`config.mk`:
```
export PLATFORM = ihp-sg13g2
export DESIGN_NAME = agc_sequencer
export DESIGN_NICKNAME = d
export VERILOG_FILES = /design/src/rtl/agc_sequencer.sv
export SDC_FILE = /design/constraint.sdc
export NUM_CORES = 1
export LEC_CHECK = 0
export BUFFER_PORTS_ARGS = -buffer_cell sg13g2_buf_2
export CAP_MARGIN = 5
export CORE_MARGIN = 20
export CORE_UTILIZATION = 34
export CTS_BUF_LIST = sg13g2_buf_2 sg13g2_buf_4 sg13g2_buf_8
export DETAILED_ROUTE_END_ITERATION = 10
export PLACE_DENSITY = 0.57
export SYNTH_ARGS = -nofsm -noshare
export SYNTH_HDL_FRONTEND = slang
export SYNTH_SLANG_ARGS = --single-unit
```
`constraint.sdc`:
```
create_clock -name clk -period 4 [get_ports clk]
set_input_delay 0.6 -clock clk [delete_from_list [all_inputs] [get_ports clk]]
set_output_delay 0.6 -clock clk [all_outputs]
set_load 0.02 [all_outputs]
```
`src/rtl/agc_sequencer.sv`:
```
`default_nettype none
// ============================================================================
//  Module      : agc_sequencer
//  Description : Receive-path AGC control sequencer. Clears the AGC, waits a
//                settle period, runs the gain search with a timeout, freezes
//                gain while locked, re-acquires on sustained ADC overload
//                (bounded retries) and holds off after packet end.
//  Revision    : 1.0 - initial release
// ============================================================================
module agc_sequencer #(
    parameter int SETTLE_W  = 4,
    parameter int TIMEOUT_W = 11
) (
    input  logic                 clk,
    input  logic                 RESET,
    input  logic                 enable,
    input  logic                 energy_detect,
    input  logic                 overload,
    input  logic                 bs_done,
    input  logic                 packet_end,
    input  logic [SETTLE_W-1:0]  cfg_settle,
    input  logic [TIMEOUT_W-1:0] cfg_timeout,
    output logic                 agc_clear,
    output logic                 agc_run,
    output logic                 gain_freeze,
    output logic                 timeout_flag,
    output logic                 retry_exhausted,
    output logic [2:0]           state_out
);

    typedef enum logic [2:0] {
        ST_IDLE    = 3'd0,
        ST_CLEAR   = 3'd1,
        ST_SETTLE  = 3'd2,
        ST_SEARCH  = 3'd3,
        ST_LOCKED  = 3'd4,
        ST_RECOVER = 3'd5
    } state_t;

    // The holdoff counter parks at all-ones so a long RECOVER never wraps.
    localparam logic [SETTLE_W-1:0] c_settle_max = '1;
    localparam logic [1:0]          c_run_last   = 2'd3;
    localparam logic [1:0]          c_retry_max  = 2'd3;

    state_t               state_q,   state_d;
    logic [SETTLE_W-1:0]  settle_q,  settle_d;
    logic [TIMEOUT_W-1:0] tmo_q,     tmo_d;
    logic [1:0]           ovl_q,     ovl_d;
    logic [1:0]           retry_q,   retry_d;
    logic                 tflag_q,   tflag_d;
    logic                 rex_q,     rex_d;

    // Next-state and counter updates; enable low overrides everything but reset.
    always_comb begin
        state_d  = state_q;
        settle_d = settle_q;
        tmo_d    = tmo_q;
        ovl_d    = ovl_q;
        retry_d  = retry_q;
        tflag_d  = tflag_q;
        rex_d    = rex_q;

        if (!enable) begin
            state_d = ST_IDLE;
        end else begin
            case (state_q)
                ST_IDLE: begin
                    if (energy_detect) begin
                        state_d = ST_CLEAR;
                        retry_d = 2'd0;
                        rex_d   = 1'b0;
                    end
                end
                ST_CLEAR: begin
                    state_d  = ST_SETTLE;
                    tflag_d  = 1'b0;
                    settle_d = '0;
                end
                ST_SETTLE: begin
                    // >= keeps a lowered cfg_settle from causing a wrap-around.
                    if (settle_q >= cfg_settle) begin
                        state_d = ST_SEARCH;
                        tmo_d   = '0;
                    end else begin
                        settle_d = settle_q + 1'b1;
                    end
                end
                ST_SEARCH: begin
                    // Search completion has priority over the timeout.
                    if (bs_done) begin
                        state_d = ST_LOCKED;
                        ovl_d   = 2'd0;
                    end else if (tmo_q >= cfg_timeout) begin
                        state_d = ST_LOCKED;
                        tflag_d = 1'b1;
                        ovl_d   = 2'd0;
                    end else begin
                        tmo_d = tmo_q + 1'b1;
                    end
                end
                ST_LOCKED: begin
                    if (packet_end) begin
                        state_d  = ST_RECOVER;
                        settle_d = '0;
                    end else if (overload) begin
                        if (ovl_q == c_run_last) begin
                            // Fourth consecutive overload cycle.
                            ovl_d = 2'd0;
                            if (retry_q != c_retry_max) begin
                                state_d = ST_CLEAR;
                                retry_d = retry_q + 1'b1;
                            end else begin
                                rex_d = 1'b1;
                            end
                        end else begin
                            ovl_d = ovl_q + 1'b1;
                        end
                    end else begin
                        ovl_d = 2'd0;
                    end
                end
                ST_RECOVER: begin
                    if ((settle_q >= cfg_settle) && !energy_detect) begin
                        state_d = ST_IDLE;
                    end else if (settle_q != c_settle_max) begin
                        settle_d = settle_q + 1'b1;
                    end
                end
                default: begin
                    state_d = ST_IDLE;
                end
            endcase
        end
    end

    // State and counter registers with synchronous reset.
    always_ff @(posedge clk) begin
        if (RESET) begin
            state_q  <= ST_IDLE;
            settle_q <= '0;
            tmo_q    <= '0;
            ovl_q    <= 2'd0;
            retry_q  <= 2'd0;
            tflag_q  <= 1'b0;
            rex_q    <= 1'b0;
        end else begin
            state_q  <= state_d;
            settle_q <= settle_d;
            tmo_q    <= tmo_d;
            ovl_q    <= ovl_d;
            retry_q  <= retry_d;
            tflag_q  <= tflag_d;
            rex_q    <= rex_d;
        end
    end

    // Control outputs decode the registered state only.
    assign agc_clear       = (state_q == ST_CLEAR);
    assign agc_run         = (state_q == ST_SEARCH);
    assign gain_freeze     = (state_q == ST_LOCKED);
    assign timeout_flag    = tflag_q;
    assign retry_exhausted = rex_q;
    assign state_out       = state_q;

endmodule
`default_nettype wire
```
==> results.toml, run 1 <==
[timing]
fin_hold_ws_ns = 0.280
fmaxAchievable_mhz = 550
fin_skew_ns = 0.00493
drv_fanout = 0
worstMarginPinSlew_ns = 0.412
timing.final.max_slew_violations = 0
min_period_ns = 1.82
max_slew_margin_pct = 83.6
rsz0062_at_grt = "no"
hold_viol = 0
finalSetupViolCount = 0
fin_crit_sh_pct = 45.4
setup_tns_ns = 0

[min_path]
hold_path_end = "retry_exhausted$_SDFFE_PP0P_"
hp-class = "reg2reg"
hp-start = "retry_exhausted$_SDFFE_PP0P_"
holdPathStages = 2

[outcome]
status = "complete, no violations"

[cts]
numClockSinks = 24
clock_latency_ns = 0.19
postCtsResizedCells = 0
clk_path_buf_depth = 2
root_buffer = "buf_4"
htreeDepth = 2
numCtsBuffers = 5
cts_tree = "built"
cts_setup_buffers = 0
cts_hold_buf = 0
clkTransAtPathRegs_ns = 0.04

[grt]
grt_pass1_vias = 1874
grt-busiest-layer = "Metal2"
grt_pass1_wl_mm = 11.2
gr-usage-metal2_pct = 12.4
grt_start_max_net_pins = 9
antenna_found_initial = 0
gr-usage-metal4_pct = 0
grt_overflow = 0
grt_use_total_pct = 4.97
metal3_usage_pct = 7.99

[setup_path]
path_max_fanout = 7
path_class = "in2reg"
worstSetupEndpointType = "flop"
rr_endpoint = "tmo_q[6]$_SDFFE_PP0P_"
start_kind = "primary input"
reg2reg_setup_slack_ns = 2.37
required_ns = 4.07
rr_worst_depth = 7
worstPathArrival_ns = 1.89
r2r-start = "settle_q[0]$_SDFFE_PP0P_"

[yosys]
synth_area_um2 = 3370
synth_cell_types = 30
ys_top_cells_by_area = "dfrbpq_1 (35%), o21ai_1 (8.1%), nand2_1 (6.0%), a21oi_1 (5.4%), nand2b_1 (4.8%)"
synth_top_area_share_pct = 34.9
synth_area_per_cell_um2 = 12.9
yosysWarnings = 1
ys_ff_latch = 24
synth_top_area_cell = "dfrbpq_1"
synthCells = 262
yosysSeqAreaShare_pct = 34.9

[power_and_ir_drop]
p_sw_uw = 76.0
irDropWorstVdd_mv = 0.878
power_density_nw_per_um2 = 120
clock_power_share_pct = 21.3
seq_power_share_pct = 70.3
p_comb_share_pct = 8.4
cellLeakagePower_uw = 0.353
power.switching_fraction_pct = 16.4
power.internal_uw = 387

[placement]
place_hpwl_mm = 5.57
gp_congestion = 0.494
port_buffers = 29

[cells_and_area]
multi_input_area_um2 = 2000
regArea_um2 = 1180
antenna_cells = 0
nets = 343
drive_above_1_share_pct = 13.2
fillers = 625
area_growth_pct = 14.3

[drt]
first_iter_violations = 60
vias = 1864
ant_nets = 0
drc = 0
via_per_inst = 5.84
dr.pass1.iters = 6
routedWlPerCell_um = 21.9
wirelength_mm = 6.97

[flow_run]
cap_viol_max_count = 0

[floorplan]
die_w_um = 140
die_height_um = 140
std_cell_rows = 25
n_tap_cell = 0
initial_utilization_pct = 35.9
io_pins = 30
core_area_um2 = 9390
dieArea_um2 = 19500
through the flow:
step	total power [µW]	area (µm²)	cells	utilization (%)	setup WS [ns]
2_1_floorplan	354	3530	285	-	2.32
3_3_place_gp	368	3780	314	40.2	2.04
3_5_place_dp	369	3780	314	40.2	2.01
4_1_cts	468	3850	319	41.0	2.21
5_1_grt	482	3850	319	41.0	2.04
6_report	463	3850	319	41.0	2.18
cell usage in the layout, fill, tap and decap left out, drive strengths merged:
cell type / Yosys / final
nand2b: 18 / 18
dfrbpq: 24 / 24
and3: 3 / 3
a221oi: 11 / 11
nor2b: 14 / 14
nand4: 2 / 2
nor4: 11 / 11
nor2: 19 / 19
inv: 21 / 21
a21o: 10 / 10
nor3: 11 / 11
mux2: 1 / 1
nand2: 31 / 31
a21oi: 21 / 21
and2: 7 / 7
o21ai: 30 / 30
tiehi: 1 / 24
buf: 6 / 40
a22oi: 1 / 1
nand3: 9 / 9
or2: 6 / 6
nand3b: 4 / 4
and4: 1 / 1
critical path, cell delays in order:
cell	delay, ns
buf_2	0.05
nand2b_1	0.05
a221oi_1	0.23
o21ai_1	0.10
a221oi_1	0.37
nand2_2	0.23
o21ai_1	0.13
a21o_1	0.12
worst max-delay path by stage:
stage          slack [ns]               endpoint           from
6_report             2.18  tmo_q[6]$_SDFFE_PP0P_  cfg_settle[0]
5_1_grt              2.04  tmo_q[1]$_SDFFE_PP0P_  cfg_settle[0]
4_1_cts              2.21  tmo_q[1]$_SDFFE_PP0P_  cfg_settle[0]
3_5_place_dp         2.01  tmo_q[3]$_SDFFE_PP0P_  cfg_settle[0]
3_3_place_gp         2.04  tmo_q[5]$_SDFFE_PP0P_  cfg_settle[0]
2_1_floorplan        2.32  tmo_q[1]$_SDFFE_PP0P_  cfg_settle[0]
kinds of logic after synthesis:
| group | Yosys count | synth area share (%) |
|---|---|---|
| multiplexers | 1 | 0.539 |
| AO/OA/AOI/OAI | 73 | 22.7 |
| AND/OR/NAND/NOR | 136 | 36.1 |
| flip-flops | 24 | 34.9 |
| other | 1 | 0.216 |
| buffers and inverters | 27 | 5.50 |
registers in the layout (all words and copies together), names as in the netlist:
name             flops
ovl_q                2
timeout_flag         1
retry_exhausted      1
tmo_q               11
retry_q              2
state_out            3
settle_q             4
layer usage:
metal | share of wire [%] | wire length, µm | up-vias
Metal2 | 56 | 3890 | 816
Metal3 | 44 | 3030 | 14
Metal4 | 0.70 | 49 | 0
Metal1 | - | - | 1034
Metal5 | 0 | 0 | -
power groups by stage:
stage | combinational (µW) | sequential, µW | clock [µW]
floorplan | 23.6 | 330 | 0
global placement | 38.4 | 330 | 0
detailed placement | 38.6 | 330 | 0
CTS | 38.7 | 325 | 104
global route | 43.6 | 325 | 113
finish | 38.8 | 325 | 98.8
Yosys cell counts, drive strengths merged:
cell,n
a21oi,21
nand3,9
nor3,11
nand2b,18
nor2b,14
nor4,11
a21o,10
nor2,19
a221oi,11
nand4,2
and4,1
tiehi,1
nand3b,4
and2,7
dfrbpq,24
mux2,1
o21ai,30
inv,21
buf,6
and3,3
nand2,31
or2,6
a22oi,1
final cells by class:
type | count | area share (%)
Timing Repair Buffer | 35 | 7.97
Inverter | 21 | 3.11
Tie cell | 24 | 4.53
Clock buffer | 5 | 1.89
Sequential cell | 24 | 30.6
Multi-Input combinational cell | 210 | 52.0
Note: power is estimated with default switching activity, not from simulation.
==> run 2, diff against run 1 <==
--- a/config.mk
+++ b/config.mk
@@ -11,7 +11,7 @@
 export CORE_UTILIZATION = 34
 export CTS_BUF_LIST = sg13g2_buf_2 sg13g2_buf_4 sg13g2_buf_8
 export DETAILED_ROUTE_END_ITERATION = 10
-export PLACE_DENSITY = 0.57
+export PLACE_DENSITY = 0.59
 export SYNTH_ARGS = -nofsm -noshare
 export SYNTH_HDL_FRONTEND = slang
 export SYNTH_SLANG_ARGS = --single-unit
==> constraint.sdc (replaced) <==
create_clock -name clk -period 1.47 [get_ports clk]
set_input_delay 0.2205 -clock clk [delete_from_list [all_inputs] [get_ports clk]]
set_output_delay 0.2205 -clock clk [all_outputs]
set_load 0.02 [all_outputs]
==> run 2 against run 1 <==
Net effect:
- utilization increased by 2.7 points
- non-clock buffer count increased by 28
- setup slack got worse by 2.1 ns
- die area unchanged
- register-to-register slack got worse by 2.3 ns
- first-iteration DRC count increased by 60%
- power increased to 2.7 times the previous value
- combinational power increased to 3.0 times the previous value
- sequential share of layout area decreased by 1.8 points
- critical path type is now reg2reg
- largest cell class unchanged
==> results.toml, run 2 (synthesized netlist as in run 1, its figures left out) <==
[outcome]
status = "complete, no violations"

[cells_and_area]
fin_cells = 347
layout_common_cells = "buf_2 (32), o21ai_1 (30), buf_1 (30)"
largest_register_ffs = 11
top_register = "tmo_q"
final_common_cell = "buf_2"
nets = 371
drive_above_1_share_pct = 14.7
area_growth_pct = 21.8
fillers = 609
antenna_cells = 0

[grt]
grt_pass1_wl_mm = 11.7
grt_pass1_vias = 1995
antenna_found_initial = 0
grt_use_total_pct = 5.09
grt_overflow = 0
grt_start_max_net_pins = 9

[flow_run]
cap_viol_max_count = 0

[cts]
clkTransAtPathRegs_ns = 0.05
numClockSinks = 24
htreeDepth = 2
cts_tree = "built"
numCtsBuffers = 5
clock_latency_ns = 0.19
root_buffer = "buf_4"
clk_path_buf_depth = 2

[setup_path]
cp-endpoint = "tmo_q[3]$_SDFFE_PP0P_"
path_max_fanout = 7
path_class = "reg2reg"
rr_endpoint = "tmo_q[3]$_SDFFE_PP0P_"
start_kind = "flop"
required_ns = 1.55
crit_path_start = "settle_q[1]$_SDFFE_PP0P_"
worstPathArrival_ns = 1.49
worstSetupEndpointType = "flop"
reg2reg_setup_slack_ns = 0.06
r2r-start = "settle_q[1]$_SDFFE_PP0P_"
rr_worst_depth = 10

[power_and_ir_drop]
irDropWorstVdd_mv = 3.45
cellLeakagePower_uw = 0.340
power_density_nw_per_um2 = 310

[timing]
rsz0062_at_grt = "yes"
setup_tns_ns = 0
fin_hold_ws_ns = 0.226
hold_viol = 0
timing.final.max_slew_violations = 0
finalSetupViolCount = 0
fmaxAchievable_mhz = 709
fin_crit_sh_pct = 95.9
fin_skew_ns = 0.00644
worstMarginPinSlew_ns = 0.236
min_period_ns = 1.41
drv_fanout = 0
max_slew_margin_pct = 90.6

[drt]
dr.pass1.iters = 4
wirelength_mm = 7.13
first_iter_violations = 96
ant_nets = 0
routedWlPerCell_um = 20.6
vias = 1997
drc = 0
via_per_inst = 5.76

[placement]
place_hpwl_mm = 5.79
gp_congestion = 0.496
place_inst = 331
port_buffers = 29

[floorplan]
core_area_um2 = 9390
die_w_um = 140
die_height_um = 140
n_tap_cell = 0
io_pins = 30
initial_utilization_pct = 35.9
dieArea_um2 = 19500
std_cell_rows = 25

[min_path]
hp-class = "in2reg"
## run 2: cell count changes in the layout (fill, tap and decap cells not counted), sizes merged
cell,before,now
buf,40,68
## run 2: timing repair
| item | 4_1_cts | 5_1_grt |
|---|---|---|
| setup endpoints to repair | 0 | 12 |
| gates resized for setup | 0 | 7 |
| setup buffers | 0 | 11 |
| hold buffers | 0 | 0 |
## run 2: worst min-delay path by stage
stage	from	to	slack, ns	cells after the start
after detailed placement	retry_exhausted$_SDFFE_PP0P_	retry_exhausted$_SDFFE_PP0P_	0.28	2
after CTS	RESET	ovl_q[0]$_SDFFE_PP0P_	0.22	2
after global routing	RESET	ovl_q[0]$_SDFFE_PP0P_	0.24	2
after floorplan	retry_q[0]$_SDFFE_PP0P_	retry_q[0]$_SDFFE_PP0P_	0.27	2
final	RESET	retry_q[0]$_SDFFE_PP0P_	0.23	2
after global placement	retry_exhausted$_SDFFE_PP0P_	retry_exhausted$_SDFFE_PP0P_	0.28	2
## run 2: stage by stage
| step | cell area (µm²) | worst slack [ns] | total power [µW] | util, % |
|---|---|---|---|---|
| 2_1_floorplan | 3530 | 0.0575 | 963 | - |
| 3_3_place_gp | 3900 | 0.0599 | 1000 | 41.5 |
| 3_5_place_dp | 3900 | 0.0401 | 1010 | 41.5 |
| 4_1_cts | 3970 | 0.100 | 1270 | 42.3 |
| 5_1_grt | 4100 | -0.0871 | 1310 | 43.7 |
| 6_report | 4100 | 0.0603 | 1270 | 43.7 |
## run 2: layout make-up
type	count	area (µm²)	area share (%)
Tie cell	24	174	4.25
Timing Repair Buffer	63	532	13.0
Clock buffer	5	72.6	1.77
Inverter	21	120	2.92
Multi-Input combinational cell	210	2020	49.4
Sequential cell	24	1180	28.7
## run 2: worst max-delay path: stages, from the launching register on
cell	delay, ns
dfrbpq_2	0.19
nand2b_1	0.08
a221oi_1	0.21
buf_1	0.12
o21ai_1	0.06
a221oi_1	0.17
buf_2	0.12
nand2_2	0.05
buf_8	0.09
o21ai_1	0.08
a21o_1	0.12
## run 2: power by group
part	internal (µW)	switching, µW
Sequential	884	1.43
Clock	126	144
Combinational	49.5	67.1
## run 2: metal layers
metal	vias up	GRT usage, %	wire length (µm)
Metal1	1090	-	-
Metal5	-	0	0
Metal2	868	12.3	3690
Metal3	39	8.50	3220
Metal4	0	0	225
==> run 3, diff against run 2 <==
--- a/config.mk
+++ b/config.mk
@@ -5,6 +5,7 @@
 export SDC_FILE = /design/constraint.sdc
 export NUM_CORES = 1
 export LEC_CHECK = 0
+export ABC_AREA = 1
 export BUFFER_PORTS_ARGS = -buffer_cell sg13g2_buf_2
 export CAP_MARGIN = 5
 export CORE_MARGIN = 20
@@ -12,6 +13,7 @@
 export CTS_BUF_LIST = sg13g2_buf_2 sg13g2_buf_4 sg13g2_buf_8
 export DETAILED_ROUTE_END_ITERATION = 10
 export PLACE_DENSITY = 0.59
+export SETUP_SLACK_MARGIN = 0.02
 export SYNTH_ARGS = -nofsm -noshare
 export SYNTH_HDL_FRONTEND = slang
 export SYNTH_SLANG_ARGS = --single-unit
==> run 3 against run 2 <==
Net effect:
- non-clock buffer count is 9 lower
- clock skew is 0.0034 ns lower
- via count is 8.7% lower
- area after synthesis is 3.8% lower
- final cell count is 3.5% higher
- count of clock-buffer cells in the layout stayed put
- sequential share of layout area is 1.4 points higher
- maximum frequency is 5.1% higher
- combinational power is 100% higher
- critical path type unchanged
- largest cell class unchanged
==> results.toml, run 3 <==
[yosys]
synth_cell_types = 25
synth_area_per_cell_um2 = 11.6
yosysWarnings = 1
ys_ff_latch = 24
ys_top_cells_by_count = "nand2_1 (61), nor2_1 (46), inv_1 (40)"
ys_top_cells_by_area = "dfrbpq_1 (36%), nand2_1 (14%), nor2_1 (10%), nand3_1 (7.3%), inv_1 (6.7%)"
synth_area_um2 = 3240
yosysMostFrequentCell = "nand2_1"
synthCells = 280
synth_top_area_share_pct = 36.3
synth-main-ff-cell = "dfrbpq_1"
synth_top_area_cell = "dfrbpq_1"
yosysSeqAreaShare_pct = 36.3

[cells_and_area]
final_common_cell = "nand2_1"
layout_common_cells = "nand2_1 (57), nor2_1 (46), inv_1 (36)"
antenna_cells = 0
fin_util_pct = 42.7
final_area_um2 = 3930
nets = 383
top_register = "tmo_q"
area_growth_pct = 21.3
largest_register_ffs = 11
drive_above_1_share_pct = 18.1

[floorplan]
die_w_um = 138
core_area_um2 = 9210
dieArea_um2 = 18900
io_pins = 30
initial_utilization_pct = 35.2
std_cell_rows = 25
die_height_um = 138
n_tap_cell = 0

[grt]
grt_start_max_net_pins = 9
grt_use_total_pct = 4.82
grt_pass1_vias = 1918
grt_pass1_wl_mm = 10.6
antenna_found_initial = 0
grt_overflow = 0

[timing]
fmaxAchievable_mhz = 745
max_slew_margin_pct = 92.1
rsz0062_at_grt = "yes"
hold_viol = 0
finalSetupViolCount = 0
drv_fanout = 0
timing.final.max_slew_violations = 0
min_period_ns = 1.34
fin_hold_ws_ns = 0.199
worstMarginPinSlew_ns = 0.198
fin_crit_sh_pct = 91.3
fin_skew_ns = 0.00301

[cts]
clkTransAtPathRegs_ns = 0.05
numCtsBuffers = 5
numClockSinks = 24
clk_path_buf_depth = 2
htreeDepth = 2
clock_latency_ns = 0.20
root_buffer = "buf_4"
cts_hold_buf = 0
cts_tree = "built"

[drt]
vias = 1823
drt-metal2-wl_mm = 3.49
first_iter_violations = 60
ant_nets = 0
dr.pass1.iters = 4
wl_metal4_um = 23
routedWlPerCell_um = 18.4
wirelength_mm = 6.59
wl_metal3_mm = 3.08
drc = 0
via_per_inst = 5.08

[setup_path]
r2r-start = "tmo_q[0]$_SDFFE_PP0P_"
crit_path_start = "tmo_q[0]$_SDFFE_PP0P_"
critPathSlowestCell = "dfrbpq_2"
cpMostUsedCell = "nor2_2"
cp_slowest_stage_delay_ns = 0.21
cp_cell_sequence = "nand3_1, nor2_2, nand2_2, nor2_2, nand2_2, nor2_2, nand2_2, nor2_2, nand2_1, a21oi_1, nand3_1, a21oi_1"
required_ns = 1.55
worstSetupEndpointType = "flop"
path_class = "reg2reg"
start_kind = "flop"
reg2reg_setup_slack_ns = 0.13
path_max_fanout = 4
worstPathArrival_ns = 1.42

[placement]
place_area_um2 = 3760
port_buffers = 29
place_hpwl_mm = 5.28
gp_congestion = 0.531

[power_and_ir_drop]
irDropWorstVdd_mv = 4.11
power_density_nw_per_um2 = 370
cellLeakagePower_uw = 0.332

[flow_run]
cap_viol_max_count = 0

[outcome]
status = "complete, no violations"

[min_path]
hp-class = "in2reg"
hp-start = "RESET"
## run 3: cell count changes after synthesis, moves of 5 or more
cell and change:
or2_1 -6, nor4_1 -9, nand2b_1 -13, nor2b_1 -6, nor2_1 +27, inv_1 +20, a21o_1 -8, a221oi_1 -10
nand3_1 +17, and2_1 -6, nor2_2 +5, o21ai_1 -18, nand2_1 +33
## run 3: cells by family (layout without fill, tap and decap cells)
kind of cell,Yosys count,after routing,share of synthesized area [%]
AOI/OAI and AO/OA,39,39,11.5
xor gates and xnor gates,1,1,0.448
buffers and inverters,46,102,9.18
DFF,24,24,36.3
other,1,24,0.224
and+or+nand+nor,169,169,42.4
## run 3: worst paths after layout
check | end | depth (start not counted)
setup reg to reg | tmo_q[10]$_SDFFE_PP0P_ | 12
hold reg to reg | retry_exhausted$_SDFFE_PP0P_ | 2
setup / recovery | tmo_q[10]$_SDFFE_PP0P_ | 12
hold / removal | tmo_q[10]$_SDFFE_PP0P_ | 2
## run 3: per-stage QoR
| stage | setup slack [ns] | power (µW) | cells | setup TNS, ns |
|---|---|---|---|---|
| global route | -0.0133 | 1520 | 359 | -0.0291 |
| global placement | 0.0452 | 1180 | 346 | 0 |
| detailed placement | 0.0119 | 1180 | 346 | 0 |
| floorplan | 0.206 | 1100 | 303 | 0 |
| finish | 0.129 | 1450 | 359 | 0 |
| CTS | 0.0376 | 1460 | 352 | 0 |
## run 3: timing repair
item | in CTS | in global routing
setup endpoints to repair | 6 | 18
setup buffers | 1 | 7
pin swaps | 1 | 2
gates resized for setup | 0 | 15
## run 3: layout make-up
type	instances	area, µm²
fill	647	5280
clock buffer	5	72.6
tie	24	174
multi-input combinational	209	1780
inverter	43	250
sequential	24	1180
timing repair buffer	54	472
## run 3: worst max-delay path, delay by kind of cell, from the launching register on
family | cells | cell delay, ns
AND/OR/NAND/NOR | 10 | 0.84
flip-flops | 1 | 0.21
AO/OA/AOI/OAI | 2 | 0.16
## run 3: per-layer routing
metal | track usage (%) | vias up | part of all wire (%)
Metal2 | 11.3 | 764 | 53
Metal3 | 8.31 | 10 | 47
Metal4 | 0 | 0 | 0.35
Metal5 | 0 | - | 0
Metal1 | - | 1049 | -
## run 3: power breakdown
group          switching, µW  total, µW  internal [µW]
registers               17.6        941            923
logic                    141        235           93.7
clock network            153        279            126
total                    312       1450           1140
